--- config.mk ---
export PLATFORM = ihp-sg13g2
export DESIGN_NAME = uart_rx
export DESIGN_NICKNAME = d
export VERILOG_FILES = /design/src/rtl/uart_pkg.sv /design/src/rtl/uart_meta_harden.sv /design/src/rtl/uart_rx.sv
export SDC_FILE = /design/constraint.sdc
export NUM_CORES = 1
export LEC_CHECK = 0
export ABC_AREA = 1
export ABC_CLOCK_PERIOD_IN_PS = 1000
export BUFFER_PORTS_ARGS = -buffer_cell sg13g2_buf_2
export CORE_MARGIN = 20
export CORE_UTILIZATION = 45
export DETAILED_ROUTE_END_ITERATION = 10
export PLACE_DENSITY = 0.66
export SYNTH_ARGS = -nofsm -noshare
export SYNTH_HDL_FRONTEND = slang
export SYNTH_SLANG_ARGS = --single-unit
--- constraint.sdc ---
create_clock -name clk -period 1 [get_ports clk]
set_clock_uncertainty 0.05 [all_clocks]
set_input_delay 0.2 -clock clk [delete_from_list [all_inputs] [get_ports clk]]
set_output_delay 0.2 -clock clk [all_outputs]
set_load 0.005 [all_outputs]
--- src/rtl/uart_pkg.sv ---
// Shared UART definitions: receiver FSM states and oversampling constants,
// also used by the 16x baud-enable generator.
`timescale 1ns/1ps
package uart_pkg;

    typedef enum logic [1:0] {
        IDLE  = 2'd0,
        START = 2'd1,
        DATA  = 2'd2,
        STOP  = 2'd3
    } rx_state_t;

    localparam int OVERSAMPLE = 16;
    localparam int MID_SAMPLE = 7;

endpackage

--- src/rtl/uart_meta_harden.sv ---
// Multi-flop synchronizer for an asynchronous input; all stages reset to 1
// so an idle-high line never looks like a start bit coming out of reset.
`timescale 1ns/1ps
module uart_meta_harden #(
    parameter int SYNC_STAGES = 2
) (
    input  logic clk,
    input  logic rst_n,
    input  logic d,
    output logic q
);

    logic [SYNC_STAGES-1:0] sync;

    always_ff @(posedge clk or negedge rst_n) begin
        if (!rst_n) begin
            sync <= '1;
        end else begin
            sync <= {sync[SYNC_STAGES-2:0], d};
        end
    end

    assign q = sync[SYNC_STAGES-1];

endmodule

--- src/rtl/uart_rx.sv ---
// 16x-oversampling UART receiver: start-bit validation at mid-bit, LSB-first
// data capture, stop-bit check and a one-clock ready pulse per frame.
`timescale 1ns/1ps
module uart_rx
    import uart_pkg::*;
#(
    parameter int DATA_BITS   = 8,
    parameter int SYNC_STAGES = 2
) (
    input  logic       clk,
    input  logic       rst_n,
    input  logic       baud_x16_en,
    input  logic       rxd,
    output logic [7:0] rx_data,
    output logic       rx_data_rdy,
    output logic       frm_err,
    output logic       rx_busy
);

    localparam logic [3:0] OS_LAST  = 4'(OVERSAMPLE - 1);
    localparam logic [3:0] OS_MID   = 4'(MID_SAMPLE);
    localparam logic [2:0] BIT_LAST = 3'(DATA_BITS - 1);

    logic                 rxd_s;
    rx_state_t            state, state_nxt;
    logic [3:0]           os_cnt, os_cnt_nxt;
    logic [2:0]           bit_cnt, bit_cnt_nxt;
    logic [DATA_BITS-1:0] shift_reg, shift_reg_nxt;
    logic [7:0]           rx_data_nxt;
    logic                 frm_err_nxt;
    logic                 rdy_nxt;

    uart_meta_harden #(
        .SYNC_STAGES (SYNC_STAGES)
    ) u_meta_harden (
        .clk   (clk),
        .rst_n (rst_n),
        .d     (rxd),
        .q     (rxd_s)
    );

    always_ff @(posedge clk or negedge rst_n) begin
        if (!rst_n) begin
            state       <= IDLE;
            os_cnt      <= '0;
            bit_cnt     <= '0;
            shift_reg   <= '0;
            rx_data     <= '0;
            frm_err     <= 1'b0;
            rx_data_rdy <= 1'b0;
        end else begin
            state       <= state_nxt;
            os_cnt      <= os_cnt_nxt;
            bit_cnt     <= bit_cnt_nxt;
            shift_reg   <= shift_reg_nxt;
            rx_data     <= rx_data_nxt;
            frm_err     <= frm_err_nxt;
            rx_data_rdy <= rdy_nxt;
        end
    end

    // os_cnt free-runs and wraps 15->0, so DATA/STOP samples land 16 ticks apart at mid-bit.
    always_comb begin
        state_nxt     = state;
        os_cnt_nxt    = os_cnt;
        bit_cnt_nxt   = bit_cnt;
        shift_reg_nxt = shift_reg;
        rx_data_nxt   = rx_data;
        frm_err_nxt   = frm_err;
        rdy_nxt       = 1'b0;

        if (baud_x16_en) begin
            os_cnt_nxt = os_cnt + 4'd1;
            unique case (state)
                IDLE: begin
                    os_cnt_nxt = '0;
                    if (!rxd_s) begin
                        state_nxt = START;
                    end
                end
                START: begin
                    if (os_cnt == OS_MID) begin
                        os_cnt_nxt  = '0;
                        bit_cnt_nxt = '0;
                        state_nxt   = rxd_s ? IDLE : DATA;
                    end
                end
                DATA: begin
                    if (os_cnt == OS_LAST) begin
                        shift_reg_nxt = {rxd_s, shift_reg[DATA_BITS-1:1]};
                        bit_cnt_nxt   = bit_cnt + 3'd1;
                        if (bit_cnt == BIT_LAST) begin
                            state_nxt = STOP;
                        end
                    end
                end
                STOP: begin
                    if (os_cnt == OS_LAST) begin
                        state_nxt   = IDLE;
                        rx_data_nxt = 8'(shift_reg);
                        frm_err_nxt = !rxd_s;
                        rdy_nxt     = 1'b1;
                    end
                end
                default: state_nxt = IDLE;
            endcase
        end
    end

    assign rx_busy = (state != IDLE);

endmodule

Yosys cells after proc, flatten, opt, wreduce, memory -nomap -nowiden:

Index checks and enable logic that the tools add are counted.

* word-level logic and storage cells: 44
* input bits: 4
* register bits after elaboration: 29
* output and inout port bits: 11

* add/subtract/negate cells: 2
* reductions and logical operators: 8
* mux-type cells: 15
* equality and inequality tests: 11

Operator list (count)
* two-way mux 2 bit: 6
* != test 2 bit, second input constant: 5
* one-hot mux 2 bit (4 select lines): 1
* one-hot mux 4 bit (2 select lines): 1
* two-way mux 3 bit: 2
* one-hot mux 3 bit (2 select lines): 1
* AND reduction 3 bit: 2
* AND reduction 6 bit: 1
* adder 4 x 1 -> 4 bit, second input constant: 1
* equality test 2 bit, second input constant: 2
* equality test 4 x 3 -> 1 bit, second input constant: 1
* equality test 4 bit, second input constant: 1
* two-way mux 4 bit: 1
* AND reduction 4 bit: 1
* nonzero test 2 bit: 2
* adder 3 x 1 -> 3 bit, second input constant: 1
* equality test 3 bit, second input constant: 1
* two-way mux 1 bit: 3
* equality test 2 x 1 -> 1 bit, second input constant: 1
* logical NOT 2 bit: 1
* logical NOT 1 bit: 1

Logic depth before layout (Yosys ltp):

Gate-level depths: netlist of the first run.

* depth after elaboration: 4
* depth in mapped cells: 7
* mapped depth without buffers: 7

Cells and area by module:

From an unflattened synthesis of the first run, not the netlist that was laid out.

* cells, all modules: 143
* area total of the unflattened synthesis: 2362.3 µm²

Modules (own cells, without submodules)
* uart_rx: cells each 139, area an instance 2249.9 µm², sequential area each 1322.7 µm², instances 1
* uart_meta_harden: cells each 4, area an instance 112.5 µm², sequential area each 98.0 µm², instances 1

Least setup slack after synthesis of the first run:

OpenSTA, ideal clock, no wires.

* path kind: flip-flop to flip-flop
* start: register os_cnt[0]
* end: register shift_reg[0]
* buffers on the path: 2
* arrival time: 0.720 ns
* slack: 0.103 ns
* required time: 0.823 ns
* library setup time: 0.127 ns
* clock period less this slack: 0.897 ns
* cell stages (with the launch flop): 7
* cell sequence: dfrbpq_1 > nand2_2 > nor3_2 > nand3_1 > buf_4 > buf_4 > o21ai_1

* cells in the longest elaborated chain, start to end: 2

Ends and longest elaborated chain
* start: declaration: line uart_rx.sv:26 `logic [3:0] os_cnt, os_cnt_nxt;`
* start signal: assignment: line uart_rx.sv:53 `os_cnt <= os_cnt_nxt;`
* equality test 4 bit: line uart_rx.sv:89 `if (os_cnt == OS_LAST) begin`
* AND reduction 3 bit (no source line)
* end signal: assignment: line uart_rx.sv:55 `shift_reg <= shift_reg_nxt;`
* end: declaration: line uart_rx.sv:28 `logic [DATA_BITS-1:0] shift_reg, shift_reg_nxt;`

Every way passes these cells.
A chain may end at the register's enable or synchronous reset.

Worst setup path after layout of the first run:

* start: register state[1]
* end: register shift_reg[5]

* cells in the longest elaborated chain, start to end: 2

Ends and longest elaborated chain
* start: declaration: line uart_rx.sv:25 `rx_state_t state, state_nxt;`
* start signal: assignment: line uart_rx.sv:52 `state <= state_nxt;`
* equality test 2 bit: line uart_rx.sv:74 `unique case (state)`
* AND reduction 3 bit (no source line)

Every way passes these cells.

==> results of run 1 <==
logic make-up after synthesis:
kind of cell	count (synthesis)	share of synthesized area [%]
AOI/OAI and AO/OA	21	8.31
DFF	29	61.4
buffers and inverters	23	6.59
and+or+nand+nor	64	22.9
muxes	1	0.784
timing repair:
action | in CTS | in global routing
pin swaps | 1 | 7
resized for setup | 1 | 11
setup buffers | 2 | 3
endpoints found under the setup margin | 4 | 23
placed cells by master (no fill, tap or decap), types with 4 or more instances in the layout:
master    count
buf_1        10
buf_4        11
dfrbpq_1     26
buf_2        21
nor2_1        9
nand2_1      34
inv_1        23
nand4_1       4
o21ai_1      19
per-layer routing:
| layer | GRT usage, % | part of all wire, % | vias to the layer above |
|---|---|---|---|
| Metal5 | 0 | 0 | - |
| Metal4 | 0.0785 | 1.8 | 0 |
| Metal3 | 6.72 | 41 | 17 |
| Metal2 | 11.2 | 57 | 446 |
| Metal1 | - | - | 548 |
through the flow:
| stage | power, mW | cell area, µm² | hold WS [ns] |
|---|---|---|---|
| floorplan | 2.07 | 2310 | 0.134 |
| global route | 2.99 | 2730 | 0.0327 |
| CTS | 2.84 | 2670 | 0.0350 |
| finish | 2.88 | 2730 | 0.0397 |
| detailed placement | 2.21 | 2510 | 0.137 |
| global placement | 2.19 | 2510 | 0.137 |
Yosys cell counts:
cell type  instances  area share [%]
a21oi_1            1            0.39
a22oi_1            1            0.47
buf_4              3             1.9
dfrbpq_1          29              61
inv_1             20             4.7
mux2_1             1            0.78
nand2_1           35              11
nand2_2            2            0.94
nand2b_1           1            0.39
nand3_1            3             1.2
nand3b_1           1            0.55
nand4_1            4             1.9
nor2_1            10             3.1
nor2_2             1            0.47
nor2b_1            1            0.39
nor2b_2            2             1.1
nor3_1             3             1.2
nor3_2             1            0.71
o21ai_1           19             7.5
final cells by class:
cell class	count	share of cell area (%)
clock inverters	3	0.598
repair buffers	33	10.7
multi-input cells	86	27.8
inverters	20	3.98
flip-flops and latches	29	52.2
clock buffers	9	4.78
report_power, final:
group | internal (mW) | switching [mW]
combinational | 0.190 | 0.273
clock | 0.337 | 0.281
sequential | 1.75 | 0.0551
total | 2.27 | 0.609
worst min-delay path by stage:
| stage | depth (start not counted) | endpoint | slack, ns |
|---|---|---|---|
| 6_report | 2 | u_meta_harden.sync[0] | 0.04 |
| 5_1_grt | 2 | u_meta_harden.sync[0] | 0.03 |
| 4_1_cts | 2 | u_meta_harden.sync[0] | 0.04 |
| 3_5_place_dp | 0 | u_meta_harden.sync[1] | 0.14 |
| 3_3_place_gp | 0 | u_meta_harden.sync[1] | 0.14 |
| 2_1_floorplan | 0 | u_meta_harden.sync[1] | 0.13 |
==> impl_metrics.env, run 1 <==
export IMPL_p_leak_nw=145
export IMPL_setup_tns_ns=0
export IMPL_synth_seq_area_share_pct=61.4
export IMPL_slew_headroom_pct=92.5
export IMPL_cts_buffers=9
export IMPL_syn_inst=138
export IMPL_utilization_pct=56.2
export IMPL_core_um2=4870
export IMPL_h_tree_depth=3
export IMPL_rsz0062_at_grt="true"
export IMPL_dieArea_um2=12500
export IMPL_drc=0
export IMPL_cts_tree="built"
export IMPL_dpl_cell_count=164
export IMPL_path_buf_inv=2
export IMPL_start_kind="flip-flop"
export IMPL_grt_antenna_before_repair=0
export IMPL_ant_nets=0
export IMPL_cap_viol_max_count=0
export IMPL_wl_metal2_mm=2.06
export IMPL_critPathCapture="shift_reg[5]"
export IMPL_grt_usage_pct=4.34
export IMPL_clk_pin_slew_ns=0.04
export IMPL_io_buffer_count=14
export IMPL_clk_latency_ns=0.22
export IMPL_clock_path_buffers=2
export IMPL_final_layout_size_suffix_gt1_share_pct=25.0
export IMPL_synth_distinct_cells=19
export IMPL_wl_per_cell_um=20.2
export IMPL_grt_overflow=0
export IMPL_ys_ff_latch=29
export IMPL_startpoint="state[1]"
export IMPL_die_y_um=112
export IMPL_rows=18
export IMPL_num_vias=1011
export IMPL_grt_pass1_vias=976
export IMPL_avgSynthCellArea_um2=16.8
export IMPL_seqCellArea_um2=1430
export IMPL_drtPass1Iterations=6
export IMPL_worstSetupEndpointType="flip-flop"
export IMPL_routed_wl_metal4_um=67
export IMPL_ir_worst_vdd_v=0.00723
export IMPL_taps=0
export IMPL_cts_sinks=29
export IMPL_grt_pass1_wl_mm=5.70
export IMPL_cpMaxStageDelayCell="dfrbpq_1"
export IMPL_layout_min_cycle_time_ns=0.999
export IMPL_grt_max_degree=9
export IMPL_worst_pin_slew_ns=0.189
export IMPL_drt_iter0_drc=55
export IMPL_dr_wl_metal3_mm=1.50
export IMPL_die_w_um=112
export IMPL_vias_per_cell=5.62
export IMPL_fin_nets=183
export IMPL_place_congestion=0.476
export IMPL_r2r_start="state[1]"
export IMPL_cp_num_cells=5
export IMPL_setup_ws_ns=0.000515
export IMPL_setup_violations=0
export IMPL_period_share_pct=99.9
export IMPL_num_antenna_cells=0
export IMPL_crit_type="reg -> reg"
export IMPL_min_path_type="in -> reg"
export IMPL_pre_cts_slack_ns=0.00453
export IMPL_syn_to_final_growth_pct=18.1
export IMPL_drv_fanout=0
export IMPL_top_level_ports=15
export IMPL_fill_cells=276
export IMPL_final_max_slew_viol_count=0
export IMPL_initial_core_util_pct=47.5
export IMPL_multi_input_area_um2=758
export IMPL_drt_total_wl_mm=3.63
export IMPL_hold_buffers=0
export IMPL_hold_viol_final=0
export IMPL_holdCritStartpoint="rxd"
export IMPL_reg2reg_slack_ns=0.0005
export IMPL_fmax_mhz=1000
export IMPL_synth_fp_nets=142
export IMPL_p_per_area_nw_per_um2=1050
export IMPL_cp_max_fo=7
export IMPL_r2r_end="shift_reg[5]"
export IMPL_cp_cell_sequence="inv_1, nor2_2, nand3_1, buf_2, o21ai_1"
export IMPL_worstPathArrival_ns=1.04
export IMPL_status="complete, no violations"
export IMPL_ys_warn_count=1
export IMPL_crit_family="simple AND/OR/NAND/NOR gates"
export IMPL_final_cells=180
export IMPL_rr_worst_depth=5
export IMPL_worstPathRequired_ns=1.04
export IMPL_syn_area_um2=2310
export IMPL_dp_hpwl_mm=2.54
export IMPL_cpPeakStageDelay_ns=0.21
export IMPL_clockRootBuffer="buf_4"
No activity file was read; power rests on OpenSTA's default activity.
==> run 2: changes to the inputs <==
--- a/config.mk
+++ b/config.mk
@@ -6,12 +6,13 @@
 export NUM_CORES = 1
 export LEC_CHECK = 0
 export ABC_AREA = 1
-export ABC_CLOCK_PERIOD_IN_PS = 1000
+export ABC_CLOCK_PERIOD_IN_PS = 1030
 export BUFFER_PORTS_ARGS = -buffer_cell sg13g2_buf_2
 export CORE_MARGIN = 20
 export CORE_UTILIZATION = 45
 export DETAILED_ROUTE_END_ITERATION = 10
 export PLACE_DENSITY = 0.66
+export SLEW_MARGIN = 10
 export SYNTH_ARGS = -nofsm -noshare
 export SYNTH_HDL_FRONTEND = slang
 export SYNTH_SLANG_ARGS = --single-unit
==> constraint.sdc (replaced) <==
create_clock -name clk -period 1.03 [get_ports clk]
set_clock_uncertainty 0.05 [all_clocks]
set_input_delay 0.206 -clock clk [delete_from_list [all_inputs] [get_ports clk]]
set_output_delay 0.206 -clock clk [all_outputs]
set_load 0.005 [all_outputs]
==> impl_metrics.env, run 2 (synthesized netlist as in run 1, its figures left out) <==
export IMPL_fmax_mhz=997
export IMPL_ir_worst_vdd_v=0.00570
export IMPL_status="complete, no violations"
export IMPL_drv_fanout=0
export IMPL_clockRootBuffer="buf_4"
export IMPL_final_cell_mix="nand2_1 (34), dfrbpq_1 (27), inv_1 (22)"
export IMPL_cp_max_fo=6
export IMPL_top_level_ports=15
export IMPL_power_total_mw=2.73
export IMPL_place_congestion=0.479
export IMPL_setup_ws_ns=0.0274
export IMPL_final_layout_size_suffix_gt1_share_pct=22.3
export IMPL_dpl_cell_count=158
export IMPL_grt_pass1_wl_mm=5.42
export IMPL_h_tree_depth=3
export IMPL_drt_iter0_drc=55
export IMPL_ant_nets=0
export IMPL_cts_sinks=29
export IMPL_min_path_type="in -> reg"
export IMPL_wl_per_cell_um=19.0
export IMPL_p_per_area_nw_per_um2=1010
export IMPL_num_vias=965
export IMPL_worst_pin_slew_ns=0.145
export IMPL_slew_headroom_pct=94.2
export IMPL_start_kind="flip-flop"
export IMPL_die_y_um=112
export IMPL_grt_usage_pct=4.21
export IMPL_worstPathRequired_ns=1.08
export IMPL_grt_max_degree=9
export IMPL_hold_viol_final=0
export IMPL_clock_path_buffers=2
export IMPL_io_buffer_count=14
export IMPL_syn_to_final_growth_pct=16.5
export IMPL_layout_min_cycle_time_ns=1.00
export IMPL_num_antenna_cells=0
export IMPL_initial_core_util_pct=47.5
export IMPL_cpMaxStageDelayCell="dfrbpq_2"
export IMPL_vias_per_cell=5.51
export IMPL_clk_pin_slew_ns=0.04
export IMPL_dp_hpwl_mm=2.45
export IMPL_cts_tree="built"
export IMPL_period_share_pct=97.3
export IMPL_final_max_slew_viol_count=0
export IMPL_cap_viol_max_count=0
export IMPL_cp_common_cell="nor2b_2"
export IMPL_clk_latency_ns=0.22
export IMPL_setup_tns_ns=0
export IMPL_taps=0
export IMPL_drt_total_wl_mm=3.33
export IMPL_drtPass1Iterations=4
export IMPL_hold_buffers=0
export IMPL_grt_antenna_before_repair=0
export IMPL_dieArea_um2=12500
export IMPL_grt_overflow=0
export IMPL_wl_metal2_mm=1.82
export IMPL_worstPathArrival_ns=1.05
export IMPL_drc=0
export IMPL_grt_pass1_vias=929
export IMPL_dr_wl_metal3_mm=1.43
export IMPL_cp_cell_sequence="nand2_2, nor3_2, nor2b_2, nor2b_2, buf_1, nand4_1, nand2_1"
export IMPL_rsz0062_at_grt="true"
export IMPL_p_leak_nw=147
export IMPL_worstSetupEndpointType="flip-flop"
export IMPL_whs_ns=0.0471
export IMPL_final_cells=175
export IMPL_rows=18
export IMPL_fin_nets=178
export IMPL_die_w_um=112
export IMPL_layout_commonest_cell="nand2_1"
export IMPL_cts_buffers=9
export IMPL_pre_cts_slack_ns=0.0432
export IMPL_routed_wl_metal4_um=55
export IMPL_core_um2=4870
export IMPL_setup_violations=0
export IMPL_crit_type="reg -> reg"
export IMPL_cpPeakStageDelay_ns=0.19
==> run 2: cell count changes in the layout (fill, tap and decap cells not counted), sizes merged <==
| cell | before | now |
|---|---|---|
| buf | 42 | 37 |
==> run 2: per-stage QoR <==
stage	utilization, %	instance area (µm²)
CTS	54.1	2630
floorplan	-	2310
finish	55.4	2700
detailed placement	51.0	2480
global route	55.4	2700
global placement	51.0	2480
==> run 2: worst paths after layout <==
check	startpoint	endpoint	slack (ns)	depth (start not counted)
setup / recovery	os_cnt[0]	bit_cnt[1]	0.03	7
hold / removal	rxd	u_meta_harden.sync[0]	0.05	2
setup reg to reg	os_cnt[0]	bit_cnt[1]	0.03	7
hold reg to reg	u_meta_harden.sync[0]	u_meta_harden.sync[1]	0.14	0
max in group asynchronous	rst_n	shift_reg[6]	0.56	2
min in group asynchronous	rst_n	u_meta_harden.sync[1]	0.16	1
==> run 2: report_power, final <==
group          internal [mW]  total, mW  switching [mW]
combinational          0.151      0.396           0.244
sequential              1.69       1.74          0.0539
clock                  0.327      0.593           0.266
total                   2.17       2.73           0.564
==> run 2: area by class of cell <==
type                            count  area, µm²
Fill cell                         273       2170
Sequential cell                    29       1420
Multi-Input combinational cell     86        744
Timing Repair Buffer               28        270
Clock buffer                        9        131
Inverter                           20        111
Clock inverter                      3       16.3
==> run 2: per-layer routing <==
metal	track usage (%)	vias up	share of wire (%)
Metal5	0	-	0.72
Metal4	0	4	1.7
Metal3	6.72	18	43
Metal2	10.6	409	55
Metal1	-	534	-
==> run 2: what timing repair did <==
item,in CTS,in global routing
setup buffers,0,5
endpoints found under the setup margin,0,19
resized for setup,0,9
==> run 2: worst max-delay path, delay by kind of cell, from the launching register on <==
| family | cells | cell delay (ns) |
|---|---|---|
| buf+inv | 1 | 0.11 |
| flops | 1 | 0.19 |
| simple gates | 6 | 0.52 |
==> run 3: changes to the inputs <==
--- a/config.mk
+++ b/config.mk
@@ -12,6 +12,7 @@
 export CORE_UTILIZATION = 45
 export DETAILED_ROUTE_END_ITERATION = 10
 export PLACE_DENSITY = 0.66
+export REMOVE_ABC_BUFFERS = 1
 export SLEW_MARGIN = 10
 export SYNTH_ARGS = -nofsm -noshare
 export SYNTH_HDL_FRONTEND = slang
==> impl_metrics.env, run 3 (synthesized netlist as in run 1, its figures left out) <==
export IMPL_ant_nets=0
export IMPL_grt_pass1_vias=1041
export IMPL_layout_commonest_cell="nand2_1"
export IMPL_clock_path_buffers=2
export IMPL_io_buffer_count=14
export IMPL_clockRootBuffer="buf_4"
export IMPL_die_w_um=112
export IMPL_cap_viol_max_count=0
export IMPL_start_kind="flip-flop"
export IMPL_holdCritStartpoint="rxd"
export IMPL_hold_buffers=0
export IMPL_h_tree_depth=3
export IMPL_hold_viol_final=0
export IMPL_min_to="u_meta_harden.sync[0]"
export IMPL_rr_worst_depth=7
export IMPL_die_y_um=112
export IMPL_top_level_ports=15
export IMPL_worstPathRequired_ns=1.07
export IMPL_wl_per_cell_um=19.9
export IMPL_r2r_end="bit_cnt[0]"
export IMPL_fmax_mhz=973
export IMPL_final_max_slew_viol_count=0
export IMPL_grt_pass1_wl_mm=5.95
export IMPL_clk_pin_slew_ns=0.04
export IMPL_drv_fanout=0
export IMPL_min_path_type="in -> reg"
export IMPL_dpl_cell_area_um2=2470
export IMPL_grt_max_degree=9
export IMPL_worstSetupEndpointType="flip-flop"
export IMPL_grt_antenna_before_repair=0
export IMPL_drt_iter0_drc=38
export IMPL_drtPass1Iterations=4
export IMPL_cpPeakStageDelay_ns=0.19
export IMPL_slew_headroom_pct=90.9
export IMPL_whs_path_depth=2
export IMPL_cts_buffers=9
export IMPL_power_total_mw=2.80
export IMPL_num_vias=1018
export IMPL_dieArea_um2=12500
export IMPL_worstPathArrival_ns=1.07
export IMPL_vias_per_cell=5.56
export IMPL_cts_tree="built"
export IMPL_grt_usage_pct=4.50
export IMPL_status="complete, no violations"
export IMPL_setup_violations=0
export IMPL_fin_nets=186
export IMPL_reg2reg_slack_ns=0.002
export IMPL_worst_pin_slew_ns=0.227
export IMPL_cp_cell_sequence="nand2_2, nor3_2, nor2b_2, nor2b_2, nand3_1, nand2_1, nand2_1"
export IMPL_final_cell_mix="nand2_1 (33), dfrbpq_1 (27), inv_1 (22)"
export IMPL_num_antenna_cells=0
export IMPL_rows=18
export IMPL_place_congestion=0.473
export IMPL_cpMaxStageDelayCell="dfrbpq_2"
export IMPL_dp_hpwl_mm=2.59
export IMPL_stdcell_area_um2=2750
export IMPL_initial_core_util_pct=47.5
export IMPL_ir_worst_vdd_v=0.00626
export IMPL_clk_latency_ns=0.22
export IMPL_taps=0
export IMPL_core_um2=4870
export IMPL_syn_to_final_growth_pct=19.0
export IMPL_layout_min_cycle_time_ns=1.03
export IMPL_crit_type="reg -> reg"
export IMPL_final_layout_size_suffix_gt1_share_pct=23.5
export IMPL_r2r_start="os_cnt[1]"
export IMPL_cp_max_fo=6
export IMPL_fill_cells=275
export IMPL_drt_total_wl_mm=3.64
export IMPL_period_share_pct=99.8
export IMPL_grt_overflow=0
export IMPL_p_per_area_nw_per_um2=1020
export IMPL_p_leak_nw=143
export IMPL_rsz0062_at_grt="true"
export IMPL_drc=0
export IMPL_cts_sinks=29
==> run 3: metrics by stage <==
stage	cells	utilization, %	setup TNS, ns	hold WS (ns)	worst slack, ns
2_1_floorplan	135	-	-0.507	0.134	-0.0634
3_3_place_gp	158	50.8	0	0.135	0.00661
3_5_place_dp	158	50.8	-0.0259	0.137	-0.00967
4_1_cts	172	54.2	-0.0174	0.0362	-0.0174
5_1_grt	183	56.6	-0.658	0.0301	-0.0818
6_report	183	56.6	0	0.0431	0.00209
==> run 3: routing by layer <==
layer   wire length (µm)  part of all wire (%)  track usage, %  vias to the layer above
Metal1                 -                     -               -                      551
Metal3              1660                    45            6.95                       15
Metal5                 0                     0               0                        -
Metal4                89                   2.4               0                        0
Metal2              1900                    52            11.7                      452
==> run 3: how the worst max path moves through the flow <==
stage               slack (ns)  cells after the start       from            to
floorplan                -0.06                      4  os_cnt[0]  shift_reg[0]
global placement         0.007                      5  os_cnt[0]  shift_reg[5]
detailed placement       -0.01                      7  os_cnt[0]    bit_cnt[0]
CTS                      -0.02                      7  os_cnt[0]    bit_cnt[0]
global route             -0.08                      7  os_cnt[1]    bit_cnt[0]
finish                   0.002                      7  os_cnt[1]    bit_cnt[0]
==> run 3: timing repair <==
item	4_1_cts	5_1_grt
pin swaps	1	9
endpoints found under the setup margin	8	20
gates resized for setup	1	11
setup buffers	2	11
==> run 3: report_power, final <==
group	switching (mW)	internal (mW)
combinational	0.262	0.188
sequential	0.0599	1.69
clock	0.273	0.327
total	0.595	2.21
==> run 3: area by class of cell <==
cell class                      count  area (µm²)  share of cell area (%)
Sequential cell                    29        1420                    51.7
Clock buffer                        9         131                    4.75
Inverter                           20         111                    4.02
Multi-Input combinational cell     86         762                    27.7
Clock inverter                      3        16.3                   0.593
Timing Repair Buffer               36         308                    11.2
==> run 3: worst max-delay path, delay by kind of cell, from the launching register on <==
family           cells  cell delay, ns
flip-flops           1            0.19
AND/OR/NAND/NOR      7            0.68
